### src/rtl/vga_sync_decoder.sv
`default_nettype none
// ============================================================================
//  Module   : vga_sync_decoder
//  Purpose  : Recovers pixel/line position from VGA hsync_n/vsync_n, measures
//             line and frame periods, and locks onto a known timing.
//  Revision : 1.0 - initial release
// ============================================================================
module vga_sync_decoder #(
    parameter int H_SYNC_PULSE   = 96,
    parameter int H_BACK_PORCH   = 48,
    parameter int H_VISIBLE_AREA = 640,
    parameter int H_TOTAL_EXP    = 800,
    parameter int V_SYNC_PULSE   = 2,
    parameter int V_BACK_PORCH   = 33,
    parameter int V_VISIBLE_AREA = 480,
    parameter int V_TOTAL_EXP    = 525,
    parameter int LOCK_FRAMES    = 2
) (
    input  logic        clk,
    input  logic        reset,
    input  logic        hsync_n,
    input  logic        vsync_n,
    output logic [10:0] x,
    output logic [10:0] y,
    output logic        de,
    output logic [10:0] line_len,
    output logic [10:0] frame_lines,
    output logic        frame_start,
    output logic        locked,
    output logic        err
);

    localparam logic [10:0] c_CNT_MAX = 11'h7FF;
    localparam logic [10:0] c_H_START = 11'(H_SYNC_PULSE + H_BACK_PORCH);
    localparam logic [10:0] c_H_END   = 11'(H_SYNC_PULSE + H_BACK_PORCH + H_VISIBLE_AREA);
    localparam logic [10:0] c_V_START = 11'(V_SYNC_PULSE + V_BACK_PORCH);
    localparam logic [10:0] c_V_END   = 11'(V_SYNC_PULSE + V_BACK_PORCH + V_VISIBLE_AREA);
    localparam logic [10:0] c_H_TOTAL = 11'(H_TOTAL_EXP);
    localparam logic [10:0] c_V_TOTAL = 11'(V_TOTAL_EXP);
    localparam int          c_GW      = (LOCK_FRAMES < 1) ? 1 : $clog2(LOCK_FRAMES + 1);
    localparam logic [c_GW-1:0] c_LOCK_CNT = c_GW'(LOCK_FRAMES);
    localparam logic [c_GW-1:0] c_G_ONE    = c_GW'(1);

    typedef enum logic [1:0] {
        ST_SEARCH  = 2'd0,
        ST_ACQUIRE = 2'd1,
        ST_LOCKED  = 2'd2
    } state_t;

    logic            hs_q, hs_d, vs_q, vs_d;
    logic [10:0]     h_cnt_q, h_cnt_d, v_cnt_q, v_cnt_d;
    logic [10:0]     line_len_q, line_len_d, frame_lines_q, frame_lines_d;
    logic            vpend_q, vpend_d;
    logic [c_GW-1:0] gcnt_q, gcnt_d;
    state_t          state_q, state_d;
    logic            frame_bad_q, frame_bad_d;
    logic            frame_start_q, frame_start_d;
    logic            err_q, err_d;

    logic        w_h_fall, w_v_fall, w_h_sat, w_frame_evt;
    logic        w_line_bad, w_frame_good;
    logic [10:0] w_line_meas, w_frame_meas;

    // Edge detection uses the registered copy against the live input, so the
    // reset value of 1 makes a low hsync right after reset count as an edge.
    assign w_h_fall     = hs_q & ~hsync_n;
    assign w_v_fall     = vs_q & ~vsync_n;
    // The single cycle in which h_cnt advances onto its saturation value.
    assign w_h_sat      = ~w_h_fall & (h_cnt_q == (c_CNT_MAX - 11'd1));
    assign w_line_meas  = (h_cnt_q == c_CNT_MAX) ? c_CNT_MAX : h_cnt_q + 11'd1;
    assign w_frame_meas = (v_cnt_q == c_CNT_MAX) ? c_CNT_MAX : v_cnt_q + 11'd1;
    // A vsync edge coincident with the hsync edge counts as already pending.
    assign w_frame_evt  = w_h_fall & (vpend_q | w_v_fall);
    assign w_line_bad   = (w_h_fall & (w_line_meas != c_H_TOTAL)) | w_h_sat;
    assign w_frame_good = (w_frame_meas == c_V_TOTAL) & ~frame_bad_q & ~w_line_bad;

    // Line/frame counters, period capture and pending-vsync bookkeeping.
    always_comb begin
        hs_d          = hsync_n;
        vs_d          = vsync_n;
        h_cnt_d       = h_cnt_q;
        line_len_d    = line_len_q;
        v_cnt_d       = v_cnt_q;
        frame_lines_d = frame_lines_q;
        vpend_d       = vpend_q;
        frame_start_d = 1'b0;

        if (w_h_fall) begin
            h_cnt_d    = '0;
            line_len_d = w_line_meas;
        end else if (h_cnt_q != c_CNT_MAX) begin
            h_cnt_d = h_cnt_q + 11'd1;
        end

        if (w_h_sat) begin
            vpend_d = 1'b0;
        end else if (w_frame_evt) begin
            v_cnt_d       = '0;
            frame_lines_d = w_frame_meas;
            vpend_d       = 1'b0;
            frame_start_d = 1'b1;
        end else begin
            if (w_h_fall && (v_cnt_q != c_CNT_MAX)) begin
                v_cnt_d = v_cnt_q + 11'd1;
            end
            if (w_v_fall) begin
                vpend_d = 1'b1;
            end
        end
    end

    // Lock FSM: faults outrank frame boundaries; loss of hsync outranks all.
    always_comb begin
        state_d     = state_q;
        gcnt_d      = gcnt_q;
        err_d       = 1'b0;
        frame_bad_d = frame_bad_q;

        if (w_frame_evt) begin
            frame_bad_d = 1'b0;
        end else if (w_line_bad) begin
            frame_bad_d = 1'b1;
        end

        if (w_h_sat) begin
            err_d   = (state_q == ST_LOCKED);
            state_d = ST_SEARCH;
            gcnt_d  = '0;
        end else begin
            case (state_q)
                ST_SEARCH: begin
                    // The partial frame seen before the first boundary is not judged.
                    if (w_frame_evt) begin
                        state_d = ST_ACQUIRE;
                        gcnt_d  = '0;
                    end
                end
                ST_ACQUIRE: begin
                    if (w_frame_evt) begin
                        if (w_frame_good) begin
                            gcnt_d = gcnt_q + c_G_ONE;
                            if ((gcnt_q + c_G_ONE) == c_LOCK_CNT) begin
                                state_d = ST_LOCKED;
                            end
                        end else begin
                            gcnt_d = '0;
                        end
                    end else if (w_line_bad) begin
                        gcnt_d = '0;
                    end
                end
                ST_LOCKED: begin
                    if (w_line_bad || (w_frame_evt && !w_frame_good)) begin
                        err_d   = 1'b1;
                        state_d = ST_ACQUIRE;
                        gcnt_d  = '0;
                    end
                end
                default: begin
                    state_d = ST_SEARCH;
                    gcnt_d  = '0;
                end
            endcase
        end
    end

    // All state registers; reset has precedence over every other event.
    always_ff @(posedge clk) begin
        if (reset) begin
            hs_q          <= 1'b1;
            vs_q          <= 1'b1;
            h_cnt_q       <= '0;
            v_cnt_q       <= '0;
            line_len_q    <= '0;
            frame_lines_q <= '0;
            vpend_q       <= 1'b0;
            gcnt_q        <= '0;
            state_q       <= ST_SEARCH;
            frame_bad_q   <= 1'b0;
            frame_start_q <= 1'b0;
            err_q         <= 1'b0;
        end else begin
            hs_q          <= hs_d;
            vs_q          <= vs_d;
            h_cnt_q       <= h_cnt_d;
            v_cnt_q       <= v_cnt_d;
            line_len_q    <= line_len_d;
            frame_lines_q <= frame_lines_d;
            vpend_q       <= vpend_d;
            gcnt_q        <= gcnt_d;
            state_q       <= state_d;
            frame_bad_q   <= frame_bad_d;
            frame_start_q <= frame_start_d;
            err_q         <= err_d;
        end
    end

    assign x           = h_cnt_q - c_H_START;
    assign y           = v_cnt_q - c_V_START;
    assign locked      = (state_q == ST_LOCKED);
    assign de          = locked
                       & (h_cnt_q >= c_H_START) & (h_cnt_q < c_H_END)
                       & (v_cnt_q >= c_V_START) & (v_cnt_q < c_V_END);
    assign line_len    = line_len_q;
    assign frame_lines = frame_lines_q;
    assign frame_start = frame_start_q;
    assign err         = err_q;

endmodule
`default_nettype wire

### config.mk
export PLATFORM = ihp-sg13g2
export DESIGN_NAME = vga_sync_decoder
export DESIGN_NICKNAME = d
export VERILOG_FILES = /design/src/rtl/vga_sync_decoder.sv
export SDC_FILE = /design/constraint.sdc
export NUM_CORES = 1
export LEC_CHECK = 0
export ABC_AREA = 1
export BUFFER_PORTS_ARGS = -buffer_cell sg13g2_buf_2
export CORE_MARGIN = 25
export CORE_UTILIZATION = 48
export CTS_CLUSTER_DIAMETER = 80
export DETAILED_ROUTE_END_ITERATION = 10
export PLACE_DENSITY = 0.78
export SKIP_LAST_GASP = 1
export SLEW_MARGIN = 20
export SYNTH_ARGS = -nofsm -noshare
export SYNTH_HDL_FRONTEND = slang
export SYNTH_SLANG_ARGS = --single-unit
### constraint.sdc
create_clock -name clk -period 2 [get_ports clk]
set_input_delay 0.6 -clock clk [delete_from_list [all_inputs] [get_ports clk]]
set_output_delay 0.6 -clock clk [all_outputs]
set_load 0.02 [all_outputs]
==> flow_metrics.py, run 1 <==
metrics = {
    "timing": {
        "rsz0062_at_grt": "yes",
        "fanout_violations": 0,
        "fmaxAchievable_mhz": 507,
        "finalMaxSlewViolations": 0,
        "period_share_pct": 98.6,
        "fin_skew_ns": 0.0114,
        "min_period_ns": 1.97,
        "final_hold_viol_count": 0,
        "tightest_slew_ns": 0.305,
        "setup_viol": 0,
        "totalNegativeSetupSlack_ns": 0,
        "slew_headroom_pct": 87.9,
        "holdWs_ns": 0.296,
    },
    "critical_path": {
        "max_stage_delay_ns": 0.21,
        "crit_path_start_kind": "flop",
        "required_ns": 1.40,
        "cp.arrival_ns": 1.37,
        "crit_path_end_kind": "primary output",
        "path_max_fanout": 4,
        "worst-setup-path-type": "reg -> out",
        "cp_cell_sequence": "a21oi_2 > inv_2 > nor2_2 > inv_2 > nor2_2 > o21ai_1 > nor2_2 > inv_2 > nor3_2 > xnor2_1 > buf_2",
        "crit_path_top_delay_cell": "dfrbpq_2",
    },
    "pwr": {
        "p_leak_uw": 0.284,
        "vdd_drop_max_mv": 4.13,
        "power.density_nw_per_um2": 318,
    },
    "routing": {
        "drt-total-wl_um": 10800,
        "routedWlPerCell_um": 21.8,
        "first_pass_iters": 4,
        "drtIter0Drc": 241,
        "vias": 2648,
        "ant_nets": 0,
        "routed_via_density": 5.32,
        "drc": 0,
    },
    "finish": {
        "drive_gt1_share_pct": 18.9,
        "area_delta_synth_final_pct": 21.1,
        "final_area_um2": 6400,
        "diodes": 0,
        "fin_cells": 498,
        "final_core_util_pct": 60.2,
        "final_nets": 502,
        "nFillCells": 611,
    },
    "logic_synthesis": {
        "synth-seq-area-share_pct": 50.1,
        "yosysUniqueCellTypes": 26,
        "synth_top_area_share_pct": 50.1,
        "ys_ff_latch": 54,
        "synthesis.instances": 372,
        "syn_area_um2": 5290,
        "syn_area_per_cell_um2": 14.2,
        "yosysWarningCount": 1,
        "synthFlopType": "dfrbpq_1",
        "synth_top_area_cell": "dfrbpq_1",
        "yosys-top-cells-area": "dfrbpq_1 50%, nand2_1 8.2%, nor2_1 7.0%",
    },
    "floorplan": {
        "core-area_um2": 10600,
        "fp.dieH_um": 155,
        "num_rows": 27,
        "n_tap_cell": 0,
        "ios": 52,
        "start_util_pct": 49.7,
        "die_area_um2": 24000,
        "die_w_um": 155,
    },
    "placement": {
        "dpl.cell_count": 473,
        "numPortBuffers": 51,
        "hpwl_um": 8600,
        "dpl_cell_area_um2": 6100,
        "routabilityCongestion": 0.510,
    },
    "clocking": {
        "cts_tree": "done",
        "cts.reportedPaths.clkPinSlew_ns": 0.05,
        "cts_made_buffers": 9,
        "clock-sinks": 54,
        "htree_levels": 3,
        "hold_buffers": 0,
        "clock_path_buffers": 2,
        "clk_latency_ns": 0.24,
        "clockRootBuffer": "buf_4",
    },
    "flow_run": {
        "drv_cap": 0,
    },
    "global_route": {
        "antenna_found_initial": 0,
        "grt_first_pass_wirelength_um": 16800,
        "grt.total_usage_pct": 6.20,
        "grt_max_degree": 9,
        "grt_pass1_vias": 2611,
        "grt_overflow": 0,
    },
    "run_status": {
        "status": "finished clean",
    },
    "min_path": {
        "min_path_type": "reg -> reg",
    },
}
-- through the flow --
step | total power [uW] | setup slack [ns]
3_3_place_gp | 1650 | 0.0861
2_1_floorplan | 1610 | 0.226
3_5_place_dp | 1650 | -0.0187
5_1_grt | 2110 | -0.0757
6_report | 2040 | 0.0277
4_1_cts | 2050 | 0.00600
-- cells by family after synthesis --
| group | count (synthesis) | synth area share [%] |
|---|---|---|
| AOI/OAI and AO/OA | 66 | 11.5 |
| xor gates and xnor gates | 17 | 4.67 |
| buffers and inverters | 64 | 7.21 |
| DFF | 54 | 50.1 |
| other | 1 | 0.137 |
| and+or+nand+nor | 170 | 26.4 |
-- flip-flops by register name, summed over array words and instances, names as in the netlist --
register     count
err              1
frame_bad_q      1
frame_lines     11
frame_start      1
gcnt_q           2
h_cnt_q         11
hs_q             1
line_len        11
state_q          2
v_cnt_q         11
vpend_q          1
vs_q             1
-- timing repair --
| action | in CTS | in global routing |
|---|---|---|
| resized for setup | 9 | 8 |
| endpoints found under the setup margin | 4 | 21 |
| cloned | 0 | 0 |
| pin swaps | 3 | 12 |
| hold endpoints to repair | 0 | 0 |
| setup buffers | 5 | 10 |
-- critical path, delay by kind of cell, from the launching register on --
| family | cells | cell delay, ns |
|---|---|---|
| XOR/XNOR | 1 | 0.12 |
| buffers and inverters | 4 | 0.26 |
| AO/OA/AOI/OAI | 2 | 0.20 |
| flip-flops | 1 | 0.21 |
| AND/OR/NAND/NOR | 4 | 0.37 |
-- area by class of cell --
type	count	area, um2	share of cell area (%)
Clock buffer	9	131	2.04
Clock inverter	2	10.9	0.170
Inverter	54	310	4.85
Multi-Input combinational cell	253	2280	35.6
Sequential cell	54	2650	41.4
Tie cell	54	392	6.12
Timing Repair Buffer	72	624	9.75
-- layout by cell type (no fill, tap or decap), drive strengths merged --
cell,netlist,layout
nor2b,7,7
xnor2,15,15
a22oi,2,2
and2,3,3
nor3,13,13
buf,10,81
o21ai,27,27
nand2b,6,6
tiehi,1,54
nand2,67,67
nor2,53,53
dfrbpq,54,54
xor2,2,2
nand4,6,6
nand3,14,14
nor4,1,1
inv,54,56
a21oi,35,35
a21o,2,2
-- where the power goes --
group          switching, uW  total [uW]  internal, uW
clock network            230         399           169
registers               11.9        1500          1490
logic                   91.8         133          41.1
total                    334        2040          1700
-- final timing paths --
kind                                   from           to  slack [ns]  depth (start not counted)
worst min-delay path            line_len[4]  line_len[4]        0.30                          2
worst max register to register   v_cnt_q[0]    gcnt_q[1]        0.13                         17
worst max-delay path             v_cnt_q[1]        y[10]        0.03                         11
worst min register to register  line_len[4]  line_len[4]        0.30                          2
-- synth_stat cells, drive strengths merged (2+ instances only) --
cell type / n
nor2b: 7
nor3: 13
xnor2: 15
nand2: 67
buf: 10
inv: 54
nand3: 14
a21oi: 35
a22oi: 2
xor2: 2
and2: 3
a21o: 2
nand4: 6
nor2: 53
o21ai: 27
nand2b: 6
dfrbpq: 54
-- per-layer routing --
| layer | GRT usage [%] | wire [um] | up-vias |
|---|---|---|---|
| Metal1 | - | - | 1418 |
| Metal2 | 16.7 | 6200 | 1189 |
| Metal3 | 9.00 | 4410 | 41 |
| Metal4 | 0 | 228 | 0 |
| Metal5 | 0 | 0 | - |
Note: power is estimated with default switching activity, not from simulation.
==> run 2: changes to the inputs <==
--- a/config.mk
+++ b/config.mk
@@ -11,7 +11,7 @@
 export CORE_UTILIZATION = 48
 export CTS_CLUSTER_DIAMETER = 80
 export DETAILED_ROUTE_END_ITERATION = 10
-export PLACE_DENSITY = 0.78
+export PLACE_DENSITY_LB_ADDON = 0.1
 export SKIP_LAST_GASP = 1
 export SLEW_MARGIN = 20
 export SYNTH_ARGS = -nofsm -noshare
==> run 2 against run 1 <==
Cell count up 1.4%. Clock power about the same. Clock skew down 0.0019 ns. Setup slack better by 0.069 ns. Sequential power about the same. Utilization up 0.51 points. Register-to-register slack better by 0.04 ns. First-iteration DRC count down 48%. Critical endpoint unchanged. Largest cell class unchanged. Highest routed layer unchanged.
==> flow_metrics.py, run 2 (same netlist as run 1, synthesis figures left out) <==
metrics = {
    "floorplan": {
        "fp.dieH_um": 155,
        "ios": 52,
        "n_tap_cell": 0,
        "die_area_um2": 24000,
        "core-area_um2": 10600,
        "num_rows": 27,
        "start_util_pct": 49.7,
        "die_w_um": 155,
    },
    "finish": {
        "area_delta_synth_final_pct": 22.2,
        "drive_gt1_share_pct": 18.4,
        "final_nets": 509,
        "final_common_cell": "nand2_1",
        "final_core_util_pct": 60.7,
        "fin_cells": 505,
        "final_cell_mix": "59 x nand2_1, 54 x tiehi, 53 x buf_2, 52 x inv_1, 51 x dfrbpq_1",
        "diodes": 0,
    },
    "clocking": {
        "clockRootBuffer": "buf_4",
        "cts_made_buffers": 9,
        "cts.reportedPaths.clkPinSlew_ns": 0.05,
        "clk_latency_ns": 0.24,
        "clock_path_buffers": 2,
        "cts_tree": "done",
        "htree_levels": 3,
        "clock-sinks": 54,
    },
    "timing": {
        "totalNegativeSetupSlack_ns": 0,
        "fmaxAchievable_mhz": 525,
        "tightest_slew_ns": 0.288,
        "setup_viol": 0,
        "layout_setup_ws_ns": 0.0967,
        "rsz0062_at_grt": "yes",
        "fin_skew_ns": 0.00951,
        "final_hold_viol_count": 0,
        "finalMaxSlewViolations": 0,
        "slew_headroom_pct": 88.5,
        "fanout_violations": 0,
        "period_share_pct": 95.2,
        "min_period_ns": 1.90,
    },
    "placement": {
        "dpl.cell_count": 477,
        "routabilityCongestion": 0.502,
        "numPortBuffers": 51,
        "dp_slack_ns": 0.129,
        "hpwl_um": 8190,
    },
    "global_route": {
        "antenna_found_initial": 0,
        "grt_first_pass_wirelength_um": 16300,
        "grt_overflow": 0,
        "grt_pass1_vias": 2669,
        "grt_max_degree": 9,
        "grt.total_usage_pct": 6.07,
    },
    "critical_path": {
        "cp.arrival_ns": 1.30,
        "crit_path_top_delay_cell": "dfrbpq_2",
        "path_max_fanout": 3,
        "cp_cell_sequence": "a21oi_2 > inv_2 > nor2_2 > inv_2 > nor2_2 > o21ai_1 > nor2_1 > inv_1 > nor3_2 > xnor2_1 > buf_2",
        "worst-setup-path-type": "reg -> out",
        "crit_path_start_kind": "flop",
        "required_ns": 1.40,
        "cp-startpoint": "v_cnt_q[2]",
        "max_stage_delay_ns": 0.21,
        "crit_path_end_kind": "primary output",
        "r2r_start": "v_cnt_q[1]",
    },
    "routing": {
        "drt-total-wl_um": 10400,
        "drc": 0,
        "first_pass_iters": 4,
        "drtIter0Drc": 126,
        "routedWlPerCell_um": 20.7,
        "routed_via_density": 5.21,
        "vias": 2631,
        "ant_nets": 0,
    },
    "pwr": {
        "power.density_nw_per_um2": 316,
        "vdd_drop_max_mv": 5.92,
        "p_leak_uw": 0.275,
    },
    "min_path": {
        "worstHoldStart": "line_len[4]",
        "min_path_type": "reg -> reg",
    },
    "run_status": {
        "status": "finished clean",
    },
    "flow_run": {
        "drv_cap": 0,
    },
}
==> run 2: what timing repair did <==
action                                  in CTS  in global routing
endpoints found under the setup margin       3                  5
hold buffers                                 0                  0
setup buffers                                2                 16
pin swaps                                    3                  9
gates resized for setup                      7                  9
==> run 2: metrics by stage <==
step	power [uW]	hold slack (ns)	cell area [um2]
2_1_floorplan	1610	0.267	5670
3_3_place_gp	1660	0.280	6130
3_5_place_dp	1660	0.283	6130
4_1_cts	2050	0.297	6310
5_1_grt	2110	0.316	6460
6_report	2040	0.295	6460
==> run 2: path summary, 6_finish.rpt <==
check / cells after the start / slack [ns] / end
setup / recovery: 11 / 0.1 / y[10]
hold / removal: 2 / 0.30 / line_len[4]
setup reg to reg: 14 / 0.17 / gcnt_q[1]
hold reg to reg: 2 / 0.30 / line_len[4]
==> run 2: where the power goes <==
group          total (uW)  internal, uW  switching (uW)
clock network         400           169             231
logic                 135          42.5            92.5
registers            1500          1490            12.2
==> run 2: final cells by class <==
cell class	instances	area (um2)
Clock buffer	9	131
Clock inverter	2	10.9
Fill cell	632	4170
Inverter	54	305
Multi-Input combinational cell	253	2300
Sequential cell	54	2650
Tie cell	54	392
Timing Repair Buffer	79	670
==> run 2: critical path: cells and delay by family, from the launching register on <==
family,cells,cell delay (ns)
compound gates,2,0.16
flops,1,0.21
simple gates,4,0.33
xor+xnor,1,0.12
buf+inv,4,0.26
==> run 2: metal layers <==
| layer | track usage [%] | wire length [um] | vias to the layer above | part of all wire (%) |
|---|---|---|---|---|
| Metal4 | 0 | 153 | 0 | 1.5 |
| Metal3 | 9.59 | 4740 | 35 | 45 |
| Metal2 | 15.4 | 5540 | 1165 | 53 |
| Metal5 | 0 | 0 | - | 0 |
| Metal1 | - | - | 1431 | - |
==> run 3: changes to the inputs <==
--- a/config.mk
+++ b/config.mk
@@ -5,7 +5,7 @@
 export SDC_FILE = /design/constraint.sdc
 export NUM_CORES = 1
 export LEC_CHECK = 0
-export ABC_AREA = 1
+export ABC_AREA = 0
 export BUFFER_PORTS_ARGS = -buffer_cell sg13g2_buf_2
 export CORE_MARGIN = 25
 export CORE_UTILIZATION = 48
==> constraint.sdc (replaced) <==
create_clock -name clk -period 1.7 [get_ports clk]
set_input_delay 0.51 -clock clk [delete_from_list [all_inputs] [get_ports clk]]
set_output_delay 0.51 -clock clk [all_outputs]
set_load 0.02 [all_outputs]
==> run 3 against run 2 <==
The run now ends with negative setup slack unresolved. Via count increased by 13%. Synthesized area increased by 7.4%. Cell count increased by 0.79%. Non-clock buffer count increased by 22. Register-to-register slack got worse by 0.02 ns. Die area increased by 5.0%. Utilization decreased by 0.86 points. Wire length increased by 16%. First-iteration DRC count increased by 73%. Sequential power increased by 17%. Hold slack improved by 0.0089 ns. Largest cell class is now multi-input combinational cells.
==> flow_metrics.py, run 3 <==
metrics = {
    "run_status": {
        "status": "finished with violations",
        "violations": "negative setup slack",
    },
    "floorplan": {
        "fp.dieH_um": 159,
        "ios": 52,
        "start_util_pct": 49.7,
        "die_w_um": 159,
        "core-area_um2": 11400,
        "n_tap_cell": 0,
        "num_rows": 28,
        "die_area_um2": 25200,
    },
    "timing": {
        "holdWs_ns": 0.304,
        "setup_viol": 1,
        "rsz0062_at_grt": "yes",
        "finalMaxSlewViolations": 0,
        "period_share_pct": 100,
        "min_period_ns": 1.70,
        "fanout_violations": 0,
        "tightest_slew_ns": 0.329,
        "layout_setup_ws_ns": -0.00359,
        "fmaxAchievable_mhz": 587,
        "final_hold_viol_count": 0,
        "slew_headroom_pct": 86.9,
        "fin_skew_ns": 0.0107,
    },
    "clocking": {
        "cts_made_buffers": 9,
        "hold_buffers": 0,
        "cts.reportedPaths.clkPinSlew_ns": 0.06,
        "clk_latency_ns": 0.24,
        "htree_levels": 3,
        "clockRootBuffer": "buf_4",
        "clock-sinks": 54,
        "cts_tree": "done",
        "clock_path_buffers": 2,
    },
    "pwr": {
        "pwr-share-seq_pct": 73.0,
        "power.density_nw_per_um2": 353,
        "p_clk_share_pct": 19.6,
        "p_switching_uw": 407,
        "vdd_drop_max_mv": 5.01,
        "pwr-share-comb_pct": 7.4,
        "netSwitchingFraction_pct": 16.9,
        "internal_power_uw": 2010,
        "p_leak_uw": 0.309,
    },
    "placement": {
        "dpl.cell_count": 496,
        "hpwl_um": 9530,
        "routabilityCongestion": 0.472,
        "numPortBuffers": 51,
        "dp_slack_ns": 0.0981,
    },
    "finish": {
        "diodes": 0,
        "final_cell_mix": "54 x tiehi, 54 x buf_2, 53 x dfrbpq_1, 46 x buf_1, 38 x a21oi_1",
        "area_delta_synth_final_pct": 20.6,
        "final_nets": 513,
        "fin_cells": 509,
        "drive_gt1_share_pct": 15.1,
        "final_core_util_pct": 59.9,
    },
    "routing": {
        "ant_nets": 0,
        "drc": 0,
        "metal4RoutedLength_um": 546,
        "drt-total-wl_um": 12100,
        "wl_metal2_um": 6110,
        "routedWlPerCell_um": 23.8,
        "first_pass_iters": 4,
        "vias": 2977,
        "top_layer": "Metal5",
        "routed_via_density": 5.85,
        "wl_metal3_um": 5440,
        "drtIter0Drc": 218,
    },
    "logic_synthesis": {
        "synthesis.instances": 375,
        "ys_top_cells_by_count": "54 x dfrbpq_1, 39 x a21oi_1, 38 x nor2_1",
        "syn_area_um2": 5680,
        "synth_top_area_share_pct": 46.6,
        "ys_ff_latch": 54,
        "yosysWarningCount": 1,
        "yosysMostFrequentCell": "dfrbpq_1",
        "syn_area_per_cell_um2": 15.1,
        "synth-seq-area-share_pct": 46.6,
        "synth_top_area_cell": "dfrbpq_1",
        "yosys-top-cells-area": "dfrbpq_1 47%, a21oi_1 6.2%, o21ai_1 5.4%",
        "synthFlopType": "dfrbpq_1",
        "yosysUniqueCellTypes": 32,
    },
    "critical_path": {
        "crit_path_start_kind": "flop",
        "r2r_start": "h_cnt_q[4]",
        "reg2reg_slack_ns": 0.15,
        "required_ns": 1.19,
        "path_buf_inv": 1,
        "path_max_fanout": 3,
        "cp_cell_sequence": "and2_2 > or4_1 > or2_1 > o21ai_1 > and4_1 > buf_8",
        "max_stage_delay_ns": 0.20,
        "rr_worst_depth": 6,
        "cp.arrival_ns": 1.19,
        "crit_path_top_delay_cell": "dfrbpq_2",
        "worst-setup-path-type": "reg -> out",
        "r2r_end": "state_q[0]",
        "crit_path_end_kind": "primary output",
        "crit_family": "simple AND/OR/NAND/NOR gates",
    },
    "min_path": {
        "hold_end": "frame_lines[9]",
        "min_path_type": "reg -> reg",
        "hold_depth": 2,
        "worstHoldStart": "frame_lines[9]",
    },
    "global_route": {
        "grt.total_usage_pct": 6.57,
        "grt_overflow": 0,
        "grt_max_degree": 9,
        "grt_pass1_vias": 2999,
        "antenna_found_initial": 0,
        "grt_first_pass_wirelength_um": 19400,
    },
    "flow_run": {
        "drv_cap": 0,
    },
}
[run 3: cell count changes in the layout (fill, tap and decap cells not counted), sizes merged, moves of 9 or more]
cell	delta
or2	+10
nor2	-15
and2	+15
nand4	+9
inv	-41
nand2	-41
buf	+22
[run 3: per-stage QoR]
step / cell area [um2] / total power [uW] / TNS [ns]
global route: 6850 / 2500 / -0.217
CTS: 6820 / 2430 / -0.0510
global placement: 6630 / 1960 / 0
floorplan: 6060 / 1900 / 0
detailed placement: 6630 / 1960 / 0
finish: 6850 / 2420 / -0.00359
[run 3: metal layers]
metal,global-route usage [%],vias up
Metal5,0,-
Metal4,0.176,3
Metal2,16.4,1335
Metal3,10.4,89
Metal1,-,1550
[run 3: worst reg2reg max path, stage delays in order, from the launching register on]
cell and delay (ns):
dfrbpq_1 0.20, buf_1 0.16, nand4_1 0.32, nor4_2 0.24, nand2_1 0.18, a221oi_1 0.16, and4_1 0.17
[run 3: power by group through the flow]
| stage | sequential, uW | clock, uW | combinational, uW |
|---|---|---|---|
| 2_1_floorplan | 1800 | 0 | 94.2 |
| 3_3_place_gp | 1790 | 0 | 175 |
| 3_5_place_dp | 1790 | 0 | 177 |
| 4_1_cts | 1760 | 492 | 179 |
| 5_1_grt | 1760 | 536 | 201 |
| 6_report | 1760 | 474 | 178 |
[run 3: kinds of logic (layout without fill, tap and decap cells)]
group           Yosys count  after routing  share of synthesized area [%]
compound gates           81             81                           13.5
xor+xnor                 20             20                           5.11
buf+inv                  44            125                           5.66
flops                    54             54                           46.6
mux                       2              2                          0.639
other cells               1             54                          0.128
simple gates            173            173                           28.4
[run 3: worst max path at each step]
stage | from | to | slack [ns] | cells past startpoint
2_1_floorplan | v_cnt_q[1] | y[8] | 0.15 | 6
3_3_place_gp | v_cnt_q[1] | y[8] | 0.13 | 6
3_5_place_dp | hsync_n | gcnt_q[1] | 0.1 | 6
4_1_cts | v_cnt_q[1] | de | -0.05 | 6
5_1_grt | v_cnt_q[1] | de | -0.09 | 6
6_report | v_cnt_q[1] | de | -0.004 | 6
[run 3: what timing repair did]
action | 4_1_cts | 5_1_grt
resized for setup | 5 | 4
pin swaps | 5 | 3
setup endpoints to repair | 5 | 8
setup buffers | 2 | 1
[run 3: cell type report]
cell class,instances,area (um2)
Clock buffer,9,131
Sequential cell,54,2650
Tie cell,54,392
Clock inverter,2,10.9
Timing Repair Buffer,101,847
Inverter,13,70.8
Fill cell,652,4580
Multi-Input combinational cell,276,2750
